$ cat src/rtl/rca_pipe.sv
// Pipelined ripple-carry adder/subtractor: WIDTH bits split into STAGES chunks,
// one chunk of full-adder cells per register stage, valid/ready at both ends.
module rca_pipe #(
    parameter int WIDTH  = 32,
    parameter int STAGES = 4
) (
    input  logic             clk,
    input  logic             reset_n,
    input  logic             in_valid,
    output logic             in_ready,
    input  logic [WIDTH-1:0] a,
    input  logic [WIDTH-1:0] b,
    input  logic             ci,
    input  logic             sub,
    output logic             out_valid,
    input  logic             out_ready,
    output logic [WIDTH-1:0] s,
    output logic             co,
    output logic             ovf
);

    localparam int CHUNK = WIDTH / STAGES;

    // CHUNK full-adder cells in a ripple chain; returns {carry_out, sum}.
    function automatic logic [CHUNK:0] chunk_add(input logic [CHUNK-1:0] x,
                                                 input logic [CHUNK-1:0] y,
                                                 input logic             cin);
        logic [CHUNK-1:0] sum;
        logic             c;
        c = cin;
        for (int i = 0; i < CHUNK; i++) begin
            sum[i] = x[i] ^ y[i] ^ c;
            c      = (x[i] & y[i]) | (c & (x[i] ^ y[i]));
        end
        return {c, sum};
    endfunction

    logic advance;

    assign advance  = !out_valid || out_ready;
    assign in_ready = advance;

    // Operands entering each stage: the unconsumed chunks are kept right-aligned,
    // so every stage works on bits [CHUNK-1:0] of its a/b inputs.
    logic [WIDTH-1:0] a_in   [STAGES];
    logic [WIDTH-1:0] b_in   [STAGES];
    logic [WIDTH-1:0] sum_in [STAGES];
    logic             c_in   [STAGES];
    logic             vld_in [STAGES];

    logic [WIDTH-1:0] a_p    [STAGES];
    logic [WIDTH-1:0] b_p    [STAGES];
    logic [WIDTH-1:0] sum_p  [STAGES];
    logic             c_p    [STAGES];
    logic             vld_p  [STAGES];

    for (genvar k = 0; k < STAGES; k++) begin : g_stage
        logic [CHUNK:0]   chunk_res;
        logic [WIDTH-1:0] sum_nxt;

        if (k == 0) begin : g_src
            // Stage 0 boundary: subtraction becomes A + ~B + 1 here
            assign a_in[0]   = a;
            assign b_in[0]   = b ^ {WIDTH{sub}};
            assign sum_in[0] = '0;
            assign c_in[0]   = sub | ci;
            assign vld_in[0] = in_valid;
        end else begin : g_link
            // Stage k boundary: consume the registered state of stage k-1
            assign a_in[k]   = a_p[k-1];
            assign b_in[k]   = b_p[k-1];
            assign sum_in[k] = sum_p[k-1];
            assign c_in[k]   = c_p[k-1];
            assign vld_in[k] = vld_p[k-1];
        end

        assign chunk_res = chunk_add(a_in[k][CHUNK-1:0], b_in[k][CHUNK-1:0], c_in[k]);

        always_comb begin
            sum_nxt = sum_in[k];
            sum_nxt[k*CHUNK +: CHUNK] = chunk_res[CHUNK-1:0];
        end

        if (k < STAGES - 1) begin : g_mid
            always_ff @(posedge clk) begin
                if (!reset_n) begin
                    vld_p[k] <= 1'b0;
                end else if (advance) begin
                    vld_p[k] <= vld_in[k];
                end
            end

            // Data only moves with a valid operation, so bubbles never clobber it
            always_ff @(posedge clk) begin
                if (advance && vld_in[k]) begin
                    a_p[k]   <= a_in[k] >> CHUNK;
                    b_p[k]   <= b_in[k] >> CHUNK;
                    sum_p[k] <= sum_nxt;
                    c_p[k]   <= chunk_res[CHUNK];
                end
            end
        end else begin : g_last
            // Output boundary: the last chunk holds the MSB of a and b_eff for ovf
            always_ff @(posedge clk) begin
                if (!reset_n) begin
                    out_valid <= 1'b0;
                    s         <= '0;
                    co        <= 1'b0;
                    ovf       <= 1'b0;
                end else if (advance) begin
                    out_valid <= vld_in[k];
                    if (vld_in[k]) begin
                        s   <= sum_nxt;
                        co  <= chunk_res[CHUNK];
                        ovf <= (a_in[k][CHUNK-1] == b_in[k][CHUNK-1]) &&
                               (chunk_res[CHUNK-1] != a_in[k][CHUNK-1]);
                    end
                end
            end
        end
    end

endmodule

$ cat config.mk
export PLATFORM = asap7
export DESIGN_NAME = rca_pipe
export DESIGN_NICKNAME = d
export VERILOG_FILES = /design/src/rtl/rca_pipe.sv
export SDC_FILE = /design/constraint.sdc
export NUM_CORES = 1
export LEC_CHECK = 0
export BUFFER_PORTS_ARGS = -buffer_cell BUFx2_ASAP7_75t_R
export CAP_MARGIN = 20
export CORE_MARGIN = 1
export CORE_UTILIZATION = 38
export CORNER = WC
export CTS_BUF_LIST = BUFx4_ASAP7_75t_R BUFx8_ASAP7_75t_R
export CTS_CLUSTER_SIZE = 16
export DETAILED_ROUTE_END_ITERATION = 10
export GPL_TIMING_DRIVEN = 0
export PLACE_DENSITY = 0.55
export SYNTH_ARGS = -nofsm -noshare
export SYNTH_HDL_FRONTEND = slang
export SYNTH_SLANG_ARGS = --single-unit
$ cat constraint.sdc
# times in ps, capacitances in fF
create_clock -name clk -period 900 [get_ports clk]
set_input_delay 0 -clock clk [delete_from_list [all_inputs] [get_ports clk]]
set_output_delay 0 -clock clk [all_outputs]
set_load 0.5 [all_outputs]
After elaboration in Yosys (flattened, before gate mapping)
Memories as Yosys holds them, arrays and structs flattened. A register that Yosys moved wholly into a read port is not among the register bits.
Index checks and enable logic that the tools add are counted.

word-level totals
  bits in registers = 35
  input port bits = 70
  memory bits (writable) = 328
  output and inout bits = 36
  word-level logic and storage cells = 197
  memories kept = 5

memories
  memory  words  bits a word  rd ports  clocked after Yosys merged registers in  write ports  line  text
  sum_p   4      32           3         1                                        3            53    logic [WIDTH-1:0] sum_p [STAGES];
  a_p     4      24           3         0                                        3            51    logic [WIDTH-1:0] a_p [STAGES];
  b_p     4      24           3         0                                        3            52    logic [WIDTH-1:0] b_p [STAGES];
  c_p     4      1            3         0                                        3            54    logic c_p [STAGES];
  vld_p   4      1            3         0                                        3            55    logic vld_p [STAGES];

cells by class
  equality and inequality tests = 2
  reductions and logical operators = 8
  multiplexer cells = 13
  bitwise gates (word level) = 165

operators by type and width
  kind                 number
  $and A1 B1 Y1        64
  $xor A1 B1 Y1        64
  $or A1 B1 Y1         36
  $xor A32 B32 Y32     1
  $mux W1              13
  $logic_and A1 B1 Y1  4
  $logic_not A1 Y1     2
  $reduce_and A2 Y1    1
  $eq A1 B1 Y1         1
  $logic_or A1 B1 Y1   1
  $ne A1 B1 Y1         1

Logic depth before layout (Yosys ltp)
Gate-level depths: netlist (run 1).
An unclocked memory read counts as a cell.

  depth after elaboration = 19
  mapped depth = 20
  mapped depth without buffers = 19

Worst setup path before layout (run 1)
No wires, ideal clock.

  kind = register to register
  start = memory b_p[0][48] (netlist bit)
  end = register s[31]
  cell stages (with the launch flop) = 21
  arrival time = 715.5 ps
  path slack = 176.0 ps
  library setup time = 8.5 ps
  buffers on the path = 1
  clock period less this slack = 724.0 ps
  cell sequence = DFFHQNx1 > INVx1 > FAx1 > INVx1 > FAx1 > INVx1 > FAx1 > INVx1 > FAx1 > INVx1 > FAx1 > INVx1 > FAx1 > INVx1 > FAx1 > INVx1 > FAx1 > INVx1 > OR3x1 > OA211x2 > BUFx2

RTL lines
  element                 line  text
  start: declaration      52
  end signal: assignment  113   s <= sum_nxt;
  end: declaration        17    output logic [WIDTH-1:0] s,

==> summary by stage, run 1 <==
CTS
The clock input transition at the sequential cells of the worst setup and hold paths is between 30 and 40 ps. The number of buffers created by CTS is 17. The number of H-tree levels is 4.

The number of buffers on the longest clock path is 2. TritonCTS built the clock tree. The post-cts resize count is 0. Clock tree synthesis selected as its root buffer the cell BUFx4. The clock sink total is ~190. After clock tree synthesis, the setup repair step added 0 buffers. Clock latency on the worst-skew pair, taken at its later pin, is between 100 and 150 ps.

Synthesis
Counting instances in the post-synthesis netlist gives the leading cell types as DFFHQNx1, INVx1, OA21x2. The area share of the largest cell type after synthesis is 0.454. The number of standard cells after synthesis is approximately 870. The number of nets handed over by synthesis was roughly 1000. The number of distinct library cells after synthesis is 23. Dividing the synthesized area by the synthesized cell count gives about 0.14 µm². In the synthesized netlist the dominant register cell turns out to be DFFHQNx1. The Yosys step of the flow raised 5 warnings. After synthesis the netlist holds a flip-flop and latch count of around 190. The most frequent cell after synthesis is DFFHQNx1. Sorting the synthesized cells by area gives the leading types as DFFHQNx1, OA21x2, AOI21x1. The post-synth design cell area is about 120 µm². After synthesis, the share of flip-flops with an asynchronous set or reset is 0. Summed over all instances, the cell type with the most area after synthesis is DFFHQNx1. The share of the Yosys chip area taken by registers is 0.454.

STA
The headroom to the max-slew limit is 0.594. Setup repair after global routing left no endpoint under its margin. The slew at the pin closest to its max-slew limit is around 130 ps. The final-report max-slew violation count is 0.

The clock skew after layout is approximately 9.4 ps. Adding up every negative setup slack in the final design gives 0 ps. The number of endpoints with negative hold slack in the final report is 0. Setup violations remaining at the end of the flow were counted as 0. The achievable clock frequency is ~1.3 GHz. The final clock period utilization by the worst path is 0.857. The shortest clock period the worst path allows after layout is roughly 770 ps.

Detailed routing
For this block, the initial DRC count from the detailed router was around 160. The overall via count from detail_route is a little under 8000. Dividing the detail-routed wire length by the instance count gives approximately 1.7 µm. Once detail routing completed, the nets flagged for antenna violations numbered 0. The residual DRC count is 0.

In the routed layout, each cell is associated on average with a via count of approximately 5.7. The final wirelength is between 2 and 2.5 mm. The length of the first detailed-routing pass in iterations is 6.

Global route
The global-route wire length before repair is 3.69 mm. In the global route stage, overall resource usage came out at 0.0745. The pin count of the biggest net entering global routing is 19. The total overflow left after global routing is 0. The via count of the first global-routing pass is about 7600.

Floorplanning
The I/O pin total is between 100 and 150. The area of the die is about 390 µm². The x dimension of the die is 19.7 µm.

For this configuration, the core starts out at a cell density of 0.384. The height of the chip is just under 20 µm. The area inside the core boundary is 310 µm².

After floorplanning, the core was divided into 65 placement rows.

Flow run
The max-capacitance violation count is 0.

Critical path
The depth of the worst register-to-register path is 20. In this run the worst path has a maximum fanout of 2. The register-to-register setup slack is ~130 ps. The required time of the critical path is between 1000 and 1500 ps. The type of element launching the critical path is a flip-flop. In this run the critical register-to-register path is launched from b_p[0][48]. The launching instance or port of the critical path is b_p[0][48].

Data arrives at the worst endpoint at slightly below 900 ps. In this run the worst setup path terminates at s[31]. The category of the worst setup path capture point is a flip-flop. The worst setup path is of the flip-flop to flip-flop kind. The worst register-to-register path ends at s[31].

Status
The run finished with clean final reports.

Power and ir drop
The design internal power is 0.000390 W. The share of total power dissipated in combinational logic is 0.270. The share of power burned in registers is 0.485. Of the total power, the share spent switching nets is 0.299. The share of total power dissipated in the clock network is 0.244.

The worst-case vdd ir drop is 1.15 mV. The analysis attributes to net switching a power of 0.000167 W. Dividing total power by cell area gives a power density of 3670 nW/µm². Power comes to roughly 0.00056 W. Summed over all cells, the static leakage comes to about 1800 nW.

Placed design
The post-detailed-placement half-perimeter wirelength is 1.67 mm. At the end of routability-driven placement, the weighted congestion stood at between 0.5 and 0.6. The count of input and output buffers is between 100 and 150.

Layout
The count of antenna diodes in the layout is 0. The layout has 1626 filler cells. The post-layout net count is approximately 1300. For this run, the share of the core covered by cells in the final layout is 0.491. Compared with the post-synthesis result, the final layout area differs by 28.0%. In the final layout, the share of cells above drive strength 1 is 0.535.

Worst hold path
In this run the worst hold path is classified as primary input to flip-flop.
-- sequential cells by signal, summed over array words and instances (netlist names) --
signal / cells
a_p: 48
b_p: 48
c_p: 3
co: 1
out_valid: 1
ovf: 1
s: 32
sum_p: 48
vld_p: 3
-- logic make-up after synthesis --
kind of cell             Yosys count  synth area share
adder cells (fa/ha/maj)           32            0.0549
AND/OR/NAND/NOR                  100            0.0746
XOR/XNOR                          32            0.0432
flip-flops                       185             0.454
AO/OA/AOI/OAI                    279             0.253
buffers and inverters            241             0.121
-- metal layers --
layer / wire length, µm / part of all wire / GRT usage / vias to the layer above
M2: 1050 / 0.46 / 0.186 / 4149
M6: 0 / 0 / 0 / 0
M4: 108 / 0.048 / 0.0185 / 65
M7: 0 / 0 / 0 / -
M5: 75 / 0.033 / 0.0226 / 0
M1: - / - / - / 3351
M3: 1030 / 0.46 / 0.138 / 224
-- power groups by stage --
stage	Combinational (W)	Clock (W)	Sequential, W
final	0.000151	0.000137	0.000271
after global routing	0.000161	0.000145	0.000274
after CTS	0.000151	0.000139	0.000271
after detailed placement	0.000132	0	0.000279
after global placement	0.000132	0	0.000278
after floorplan	0.000114	0	0.000274
-- layout by cell type (no fill, tap or decap) --
master,n
AND2x2,17
AND2x4,1
AO21x1,26
AOI211x1,1
AOI21x1,97
BUFx12f,3
BUFx2,379
BUFx3,34
BUFx4,2
BUFx4f,1
BUFx8,16
CKINVDCx5p33,2
CKINVDCx6p67,1
CKINVDCx8,3
DFFHQNx1,185
FAx1,32
INVx1,149
INVx3,1
INVx4,2
INVx5,5
INVx6,1
NAND2x1,24
NOR2x1,21
NOR2x2,1
OA211x2,34
OA21x2,120
OAI21x1,1
OR2x2,2
OR3x1,34
XNOR2x2,9
XOR2x2,23
-- repair_timing --
item,in CTS,in global routing
endpoints found under the hold margin,69,2
setup endpoints to repair,0,0
hold buffers,220,2
-- area by class of cell --
cell class / instances / area [µm²] / area share
sequential: 185 / 53.9 / 0.354
multi-input combinational: 443 / 50.6 / 0.333
timing repair buffer: 326 / 23.8 / 0.156
buffer: 91 / 7.74 / 0.0509
inverter: 150 / 6.59 / 0.0433
tap: 130 / 3.79 / 0.0249
clock buffer: 18 / 3.00 / 0.0197
clock inverter: 14 / 2.76 / 0.0181
-- stage by stage --
stage               setup WS, ps  instance area [µm²]  hold WS (ps)  instances
finish                       129                  152          4.61       1357
global route                72.9                  152         0.892       1357
CTS                          122                  152          1.45       1355
detailed placement           132                  130          38.8       1103
global placement             136                  130          38.5       1103
floorplan                    176                  119          12.7        869
-- worst max-delay path, stage by stage, from the launching register on --
cell	delay [ps]
DFFHQNx1	87
INVx1	26
FAx1	37
INVx1	27
FAx1	33
INVx1	27
FAx1	33
INVx1	26
FAx1	34
INVx1	27
FAx1	33
INVx1	27
FAx1	33
INVx1	27
FAx1	43
INVx1	34
FAx1	62
INVx1	20
OR3x1	44
OA211x2	53
BUFx2	30
-- worst min-delay path by stage --
stage	from	end	slack (ps)	cells past startpoint
floorplan	a[24]	a_p[0][16]	13	1
global placement	a[25]	a_p[0][17]	39	2
detailed placement	a[27]	a_p[0][19]	39	2
CTS	reset_n	s[0]	1	4
global route	ci	sum_p[0][0]	0.9	6
finish	ci	sum_p[0][0]	5	6
Power figures use the tool's default switching activity.
==> inputs of run 2 (changes only) <==
--- a/config.mk
+++ b/config.mk
@@ -8,13 +8,14 @@
 export BUFFER_PORTS_ARGS = -buffer_cell BUFx2_ASAP7_75t_R
 export CAP_MARGIN = 20
 export CORE_MARGIN = 1
-export CORE_UTILIZATION = 38
+export CORE_UTILIZATION = 45
 export CORNER = WC
 export CTS_BUF_LIST = BUFx4_ASAP7_75t_R BUFx8_ASAP7_75t_R
 export CTS_CLUSTER_SIZE = 16
 export DETAILED_ROUTE_END_ITERATION = 10
 export GPL_TIMING_DRIVEN = 0
-export PLACE_DENSITY = 0.55
+export PLACE_DENSITY = 0.63
+export SKIP_LAST_GASP = 1
 export SYNTH_ARGS = -nofsm -noshare
 export SYNTH_HDL_FRONTEND = slang
 export SYNTH_SLANG_ARGS = --single-unit
==> run 2 against run 1 <==
Global-route usage grew 0.91 points. Total power shrank 0.56%. Combinational power is essentially flat. First-iteration DRC count shrank 32%. Clock power shrank 3%. Critical endpoint unchanged. Largest cell class unchanged. Highest routed layer unchanged.
==> summary by stage, run 2 (same netlist as run 1, synthesis figures left out) <==
Layout
The final instance area is 151 µm² (-0.58%). The share of post-route cells with drive strength above 1 is 0.537 (+0.00151). The library cell used most frequently in the layout, excluding fill and tap cells, is BUFx2. The final cell count without fillers is 1349 (-0.59%).

In the layout the commonest cells are BUFx2, DFFHQNx1, INVx1. The post-layout net count is 1320 (+0.30%). The count of antenna diodes in the layout is 0 (unchanged).

Compared with the post-synthesis result, the final layout area differs by 27.3%. The largest registers in the layout are a_p: 48 flops, b_p: 48 flops, sum_p: 48 flops.

Detailed routing
The detail-routed net length per standard cell is 1.64 µm (-1.8%). The number of nets with antenna violations after detailed routing is 0 (unchanged). The final wirelength is 2.21 mm (-2.3%). The M3 wirelength from detailed routing came to 1.04 mm (+0.48%).

The first-iteration detailed-routing DRC count is 108 (-32%). The routed length on M4 was 114 µm (+5.6%). The detailed-routing wirelength on M2 was 994 µm (-5.2%).

The length of the first detailed-routing pass in iterations is 3 (-3). The residual DRC count is 0 (unchanged). The per-cell via count in the routed design is 5.96 (+3.9%). The overall via count from detail_route is 8045 (+3.3%).

STA
The final clock period utilization by the worst path is 0.858 (+0.00149). The achievable clock frequency is 1.29 GHz (-0.17%). The headroom to the max-slew limit was 0.593 (-0.00158). The final-report max-slew violation count was 0 (unchanged). The slew at the pin closest to its max-slew limit was 130 ps (+0.505 ps).

The number of endpoints with negative hold slack in the final report is 0 (unchanged). The final worst slack is 128 ps (-1.34 ps). Setup repair after global routing left no endpoint under its margin. The shortest clock period the worst path allows after layout was 772 ps (+1.34 ps). The number of endpoints failing setup at the final stage is 0 (unchanged). The sum of negative setup slack is 0 ps (unchanged). The clock skew after layout came to 8.44 ps (-0.950 ps).

CTS
The number of H-tree levels was 4 (unchanged). The clock insertion delay at the later pin of the skew report came to 118 ps (about the same). The number of buffers created by CTS is 17 (unchanged).

The TritonCTS clock tree is done. The clock input transition at the sequential cells of the worst setup and hold paths was 29 ps (-3 ps). The number of buffers on the longest clock path came to 2 (unchanged).

The post-cts resize count is 0 (unchanged). The clock sink total is 185 (unchanged). CTS placed an instance of BUFx4 at the clock tree root.

Power and ir drop
The total power per unit cell area is 3670 nW/µm² (about the same). The worst-case vdd ir drop is 1.19 mV (+3.4%). The static power due to leakage is 1850 nW (+0.20%).

Placed design
The number of cells after detailed placement is 1091 (-1.1%). The count of input and output buffers came to 104 (unchanged). The instance area at placement is 130 µm² (-0.27%). The post-detailed-placement half-perimeter wirelength is 1.58 mm (-5.3%).

The final RePlAce weighted congestion is 0.549 (+0.49%). The post-placement setup slack is 134 ps (+1.95 ps).

Critical path
The required time of the critical path came to 1012 ps (about the same). The category of the worst setup path capture point is a flip-flop. The type of element launching the critical path is a flip-flop. The top fanout value on the critical path was 2 (unchanged). The register-to-register setup slack was 128 ps (about the same). The class of the most critical setup path is flip-flop to flip-flop. The worst path arrival time is 884 ps (+2 ps).

Floorplanning
The area inside the core boundary is 258 µm² (-17%). The number of cell rows was 59 (-9.2%). The I/O pin total is 106 (unchanged). The height of the chip is 18.3 µm (-7.3%). The area of the die is 333 µm² (-14%). The x dimension of the die came to 18.3 µm (-7.3%). The effective utilization at floorplan was 0.461 (+0.0771).

Global route
The overall global routing resource usage is 0.0835 (+0.00906). The via count of the first global-routing pass is 7816 (+3.4%). The global-route wire length before repair is 3.68 mm (-0.33%). The total global routing overflow is 0 (unchanged). The pin count of the biggest net entering global routing is 17 (-2).

Flow run
The max-capacitance violation count is 0 (unchanged).

Worst hold path
The worst hold-check path type is primary input to flip-flop.

Status
The run finished with clean final reports.
## run 2: timing repair
item / 4_1_cts / 5_1_grt
hold endpoints to repair: 69 / 1
setup buffers: 0 / 0
endpoints found under the setup margin: 0 / 0
hold buffers: 225 / 1
## run 2: cell type report
class	count	area [µm²]
Clock buffer	20	3.43
Fill cell	1389	107
Buffer	91	7.74
Timing Repair Buffer	330	24.1
Multi-Input combinational cell	443	50.6
Sequential cell	185	53.9
Tap cell	118	3.44
Inverter	150	6.59
Clock inverter	12	1.50
## run 2: per-layer routing
metal | track usage | share of wire | vias up
M1 | - | - | 3359
M2 | 0.205 | 0.45 | 4319
M3 | 0.159 | 0.47 | 298
M4 | 0.0219 | 0.052 | 69
M5 | 0.0234 | 0.029 | 0
M6 | 0 | 0 | 0
M7 | 0 | 0 | -
## run 2: report_power, final
group	total (W)	internal [W]	switching, W
logic	0.000152	0.0000835	0.0000672
clock network	0.000133	0.0000630	0.0000695
registers	0.000271	0.000248	0.0000226
## run 2: critical path, cell delays in order (launching register included)
cell and delay (ps):
DFFHQNx1 86, INVx1 27, FAx1 37, INVx1 26, FAx1 33, INVx1 26
FAx1 33, INVx1 26, FAx1 36, INVx1 28, FAx1 34, INVx1 27
FAx1 34, INVx1 27, FAx1 42, INVx1 34, FAx1 61, INVx1 21
OR3x1 45, OA211x2 53, BUFx2 30
## run 2: final timing paths
kind / endpoint / start / depth (start not counted)
setup / recovery: s[31] / b_p[0][48] / 20
hold / removal: b_p[0][1] / sub / 6
setup reg to reg: s[31] / b_p[0][48] / 20
hold reg to reg: sum_p[2][0] / sum_p[1][0] / 1
## run 2: through the flow
step | hold slack [ps] | total power [W] | util
after floorplan | 12.7 | 0.000388 | -
after global placement | 38.4 | 0.000409 | 0.503
after detailed placement | 38.8 | 0.000410 | 0.503
after CTS | 1.19 | 0.000558 | 0.586
after global routing | 2.53 | 0.000575 | 0.586
final | 9.29 | 0.000556 | 0.586
==> inputs of run 3 (changes only) <==
--- a/config.mk
+++ b/config.mk
@@ -5,16 +5,19 @@
 export SDC_FILE = /design/constraint.sdc
 export NUM_CORES = 1
 export LEC_CHECK = 0
+export ABC_AREA = 0
 export BUFFER_PORTS_ARGS = -buffer_cell BUFx2_ASAP7_75t_R
 export CAP_MARGIN = 20
+export CELL_PAD_IN_SITES_DETAIL_PLACEMENT = 1
+export CELL_PAD_IN_SITES_GLOBAL_PLACEMENT = 2
 export CORE_MARGIN = 1
-export CORE_UTILIZATION = 45
+export CORE_UTILIZATION = 40
 export CORNER = WC
 export CTS_BUF_LIST = BUFx4_ASAP7_75t_R BUFx8_ASAP7_75t_R
 export CTS_CLUSTER_SIZE = 16
 export DETAILED_ROUTE_END_ITERATION = 10
 export GPL_TIMING_DRIVEN = 0
-export PLACE_DENSITY = 0.63
+export PLACE_DENSITY = 0.8
 export SKIP_LAST_GASP = 1
 export SYNTH_ARGS = -nofsm -noshare
 export SYNTH_HDL_FRONTEND = slang
==> run 3 against run 2 <==
Hold slack improved by 0.40 ps. Routed wire length increased by 14%. Setup slack got worse by 4.7 ps. Critical path depth unchanged. Cell count increased by 0.59%. Global-route usage increased by 0.49 points. Critical path type unchanged. Utilization decreased by 6.9 points. First-iteration DRC count increased by 14%. Highest routed layer unchanged.
==> summary by stage, run 3 (same netlist as run 1, synthesis figures left out) <==
Critical path
STA classifies the critical path endpoint as a flip-flop. The critical path goes through INVx1 > FAx1 > INVx1 > FAx1 > INVx1 > FAx1 > INVx1 > FAx1 > INVx1 > FAx1 > INVx1 > FAx1 > INVx1 > FAx1 > INVx1 > FAx1 > INVx1 > OR3x1 > OA211x2 > BUFx2. The most repeated library cell on the critical path is INVx1. For this design, the slowest cell found on the critical path is DFFHQNx1. The worst register-to-register path begins at b_p[0][48].

The required time of the critical path came to 1015 ps (+3 ps). The register-to-register setup slack is 123 ps (-5 ps). The largest stage delay on the critical path is 87 ps (+2 ps). The sum of buffers and inverters on the critical path was 10 (unchanged).

The top cell family by delay on the critical path is adder cells. The launching instance or port of the critical path is b_p[0][48]. The critical path depth is 20 (unchanged). The endpoint of the most critical register-to-register path is s[31].

The top fanout value on the critical path came to 2 (unchanged). The class of the most critical setup path is flip-flop to flip-flop. The critical path endpoint is s[31].

The worst path arrival time is 892 ps (+7 ps). The worst setup path is launched from a flip-flop. The depth of the worst register-to-register path is 20 (unchanged).

STA
The headroom to the max-slew limit is 0.590 (-0.00292). The final-report max-slew violation count was 0 (unchanged). The achievable clock frequency is 1.29 GHz (-0.60%). The shortest clock period the worst path allows after layout came to 777 ps (+4.66 ps). The number of endpoints with negative hold slack in the final report is 0 (unchanged).

The clock skew after layout came to 10.3 ps (+1.88 ps). The sum of negative setup slack is 0 ps (unchanged). The slew at the pin closest to its max-slew limit is 131 ps (+0.934 ps).

The final clock period utilization by the worst path is 0.863 (+0.00518). The number of endpoints failing setup at the final stage is 0 (unchanged). Setup repair after global routing left no endpoint under its margin.

Power and ir drop
The static power due to leakage is 1840 nW (-0.20%). The net switching power is 0.000162 W (+1.9%). The clock power share is 0.235 (-0.004). The share of power burned in combinational logic was 0.276 (+0.003).

The total power per unit cell area is 3670 nW/µm² (about the same). The share of power burned in registers is 0.489 (about the same). The switching part of the total came to 0.293 (+0.00587). The worst-case vdd ir drop was 1.27 mV (+6.6%). The total power after layout came to 0.000555 W (-0.17%). The design internal power is 0.000391 W (-0.99%).

Global route
The global-route wire length before repair is 4.14 mm (+13%). The pin count of the biggest net entering global routing is 17 (unchanged). The total global routing overflow is 0 (unchanged). The overall global routing resource usage came to 0.0884 (+0.00486).

The via count of the first global-routing pass came to 8348 (+6.8%).

Worst hold path
The worst hold-check path type is primary input to flip-flop.

Floorplanning
The effective utilization at floorplan was 0.407 (-0.0537). The area inside the core boundary is 292 µm² (+13%). The I/O pin total was 106 (unchanged). The number of cell rows is 63 (+6.8%).

The height of the chip came to 19.2 µm (+5.4%). The area of the die came to 370 µm² (+11%). The x dimension of the die is 19.2 µm (+5.4%).

CTS
The clock input transition at the sequential cells of the worst setup and hold paths is 33 ps (+4 ps). The buffer count from post-CTS setup fixing is 0 (unchanged). The post-cts resize count is 0 (unchanged). The number of buffers on the longest clock path came to 2 (unchanged). The TritonCTS clock tree is done. The number of buffers created by CTS came to 17 (unchanged). The clock insertion delay at the later pin of the skew report is 121 ps (+3 ps). The number of H-tree levels is 4 (unchanged).

The clock sink total is 185 (unchanged). The clock root buffer is BUFx4.

Status
The run finished with clean final reports.

Layout
The final cell count without fillers was 1357 (+0.59%). The largest registers in the layout are a_p: 48 flops, b_p: 48 flops, sum_p: 48 flops. In the layout the commonest cells are BUFx2, DFFHQNx1, INVx1. The area used by sequential logic in the layout is 53.9 µm² (unchanged). The layout-stage area growth over the synthesis result was 27.1% (about the same).

The share of post-route cells with drive strength above 1 is 0.537 (unchanged). The utilization after layout was 0.518 (-0.0688). The number of fill cells came to 2064 (+49%). The total area of multi-input combinational cells is 50.6 µm² (unchanged). The post-layout net count is 1320 (unchanged). The count of antenna diodes in the layout is 0 (unchanged).

The leading cell type in the layout, fill and taps excluded is BUFx2.

Detailed routing
The detail-routed net length per standard cell is 1.86 µm (+14%). The M3 wirelength from detailed routing came to 1.23 mm (+19%). The number of nets with antenna violations after detailed routing is 0 (unchanged). The length of the first detailed-routing pass in iterations was 3 (unchanged).

The overall via count from detail_route is 8047 (+0.025%). The first-iteration detailed-routing DRC count came to 123 (+14%). The final wirelength is 2.53 mm (+14%). The per-cell via count in the routed design is 5.93 (-0.56%). The routed length on M4 was 122 µm (+7.0%). The residual DRC count was 0 (unchanged). The detailed-routing wirelength on M2 is 1.11 mm (+11%).

Placed design
The number of cells after detailed placement was 1099 (+0.73%). The final RePlAce weighted congestion is 0.543 (-1.2%). The count of input and output buffers came to 104 (unchanged).

The post-detailed-placement half-perimeter wirelength is 1.71 mm (+7.7%).

Flow run
The max-capacitance violation count is 0 (unchanged).
-- run 3: worst min path at each step --
stage	endpoint	start	cells after the start	slack, ps
2_1_floorplan	a_p[0][16]	a[24]	1	13
3_3_place_gp	a_p[0][21]	a[29]	2	39
3_5_place_dp	a_p[0][17]	a[25]	2	39
4_1_cts	s[31]	reset_n	4	2
5_1_grt	b_p[0][3]	b[11]	7	5
6_report	b_p[0][0]	sub	6	10
-- run 3: power groups by stage --
stage	Combinational [W]	Clock, W	Sequential [W]
global route	0.000163	0.000137	0.000274
detailed placement	0.000132	0	0.000278
floorplan	0.000114	0	0.000274
finish	0.000153	0.000130	0.000271
global placement	0.000132	0	0.000278
CTS	0.000153	0.000131	0.000272
-- run 3: final cells by class --
type,instances,area share
Timing Repair Buffer,330,0.159
Sequential cell,185,0.357
Buffer,91,0.0512
Inverter,150,0.0436
Multi-Input combinational cell,443,0.335
Tap cell,126,0.0243
Clock inverter,13,0.00907
Clock buffer,19,0.0210
-- run 3: layer usage --
| metal | vias to the layer above | track usage | part of all wire |
|---|---|---|---|
| M1 | 3359 | - | - |
| M2 | 4377 | 0.207 | 0.44 |
| M3 | 240 | 0.179 | 0.49 |
| M4 | 71 | 0.0222 | 0.048 |
| M5 | 0 | 0.0231 | 0.027 |
| M6 | 0 | 0 | 0 |
| M7 | - | 0 | 0 |
-- run 3: repair_timing --
action / CTS / global route
hold buffers: 225 / 1
endpoints found under the hold margin: 69 / 1
endpoints found under the setup margin: 0 / 0
-- run 3: through the flow --
stage | hold slack [ps] | setup WS (ps) | area, µm²
finish | 9.70 | 123 | 151
global placement | 38.6 | 122 | 130
detailed placement | 38.7 | 119 | 130
CTS | 1.62 | 113 | 151
floorplan | 12.7 | 176 | 119
global route | 4.56 | 79.7 | 151
-- run 3: worst reg2reg max path: cells and delay by family (launching register included) --
kind	cells	stage delay, ps
AO/OA/AOI/OAI	1	53
buffers and inverters	10	274
adder cells (fa/ha/maj)	8	315
flip-flops	1	87
AND/OR/NAND/NOR	1	45
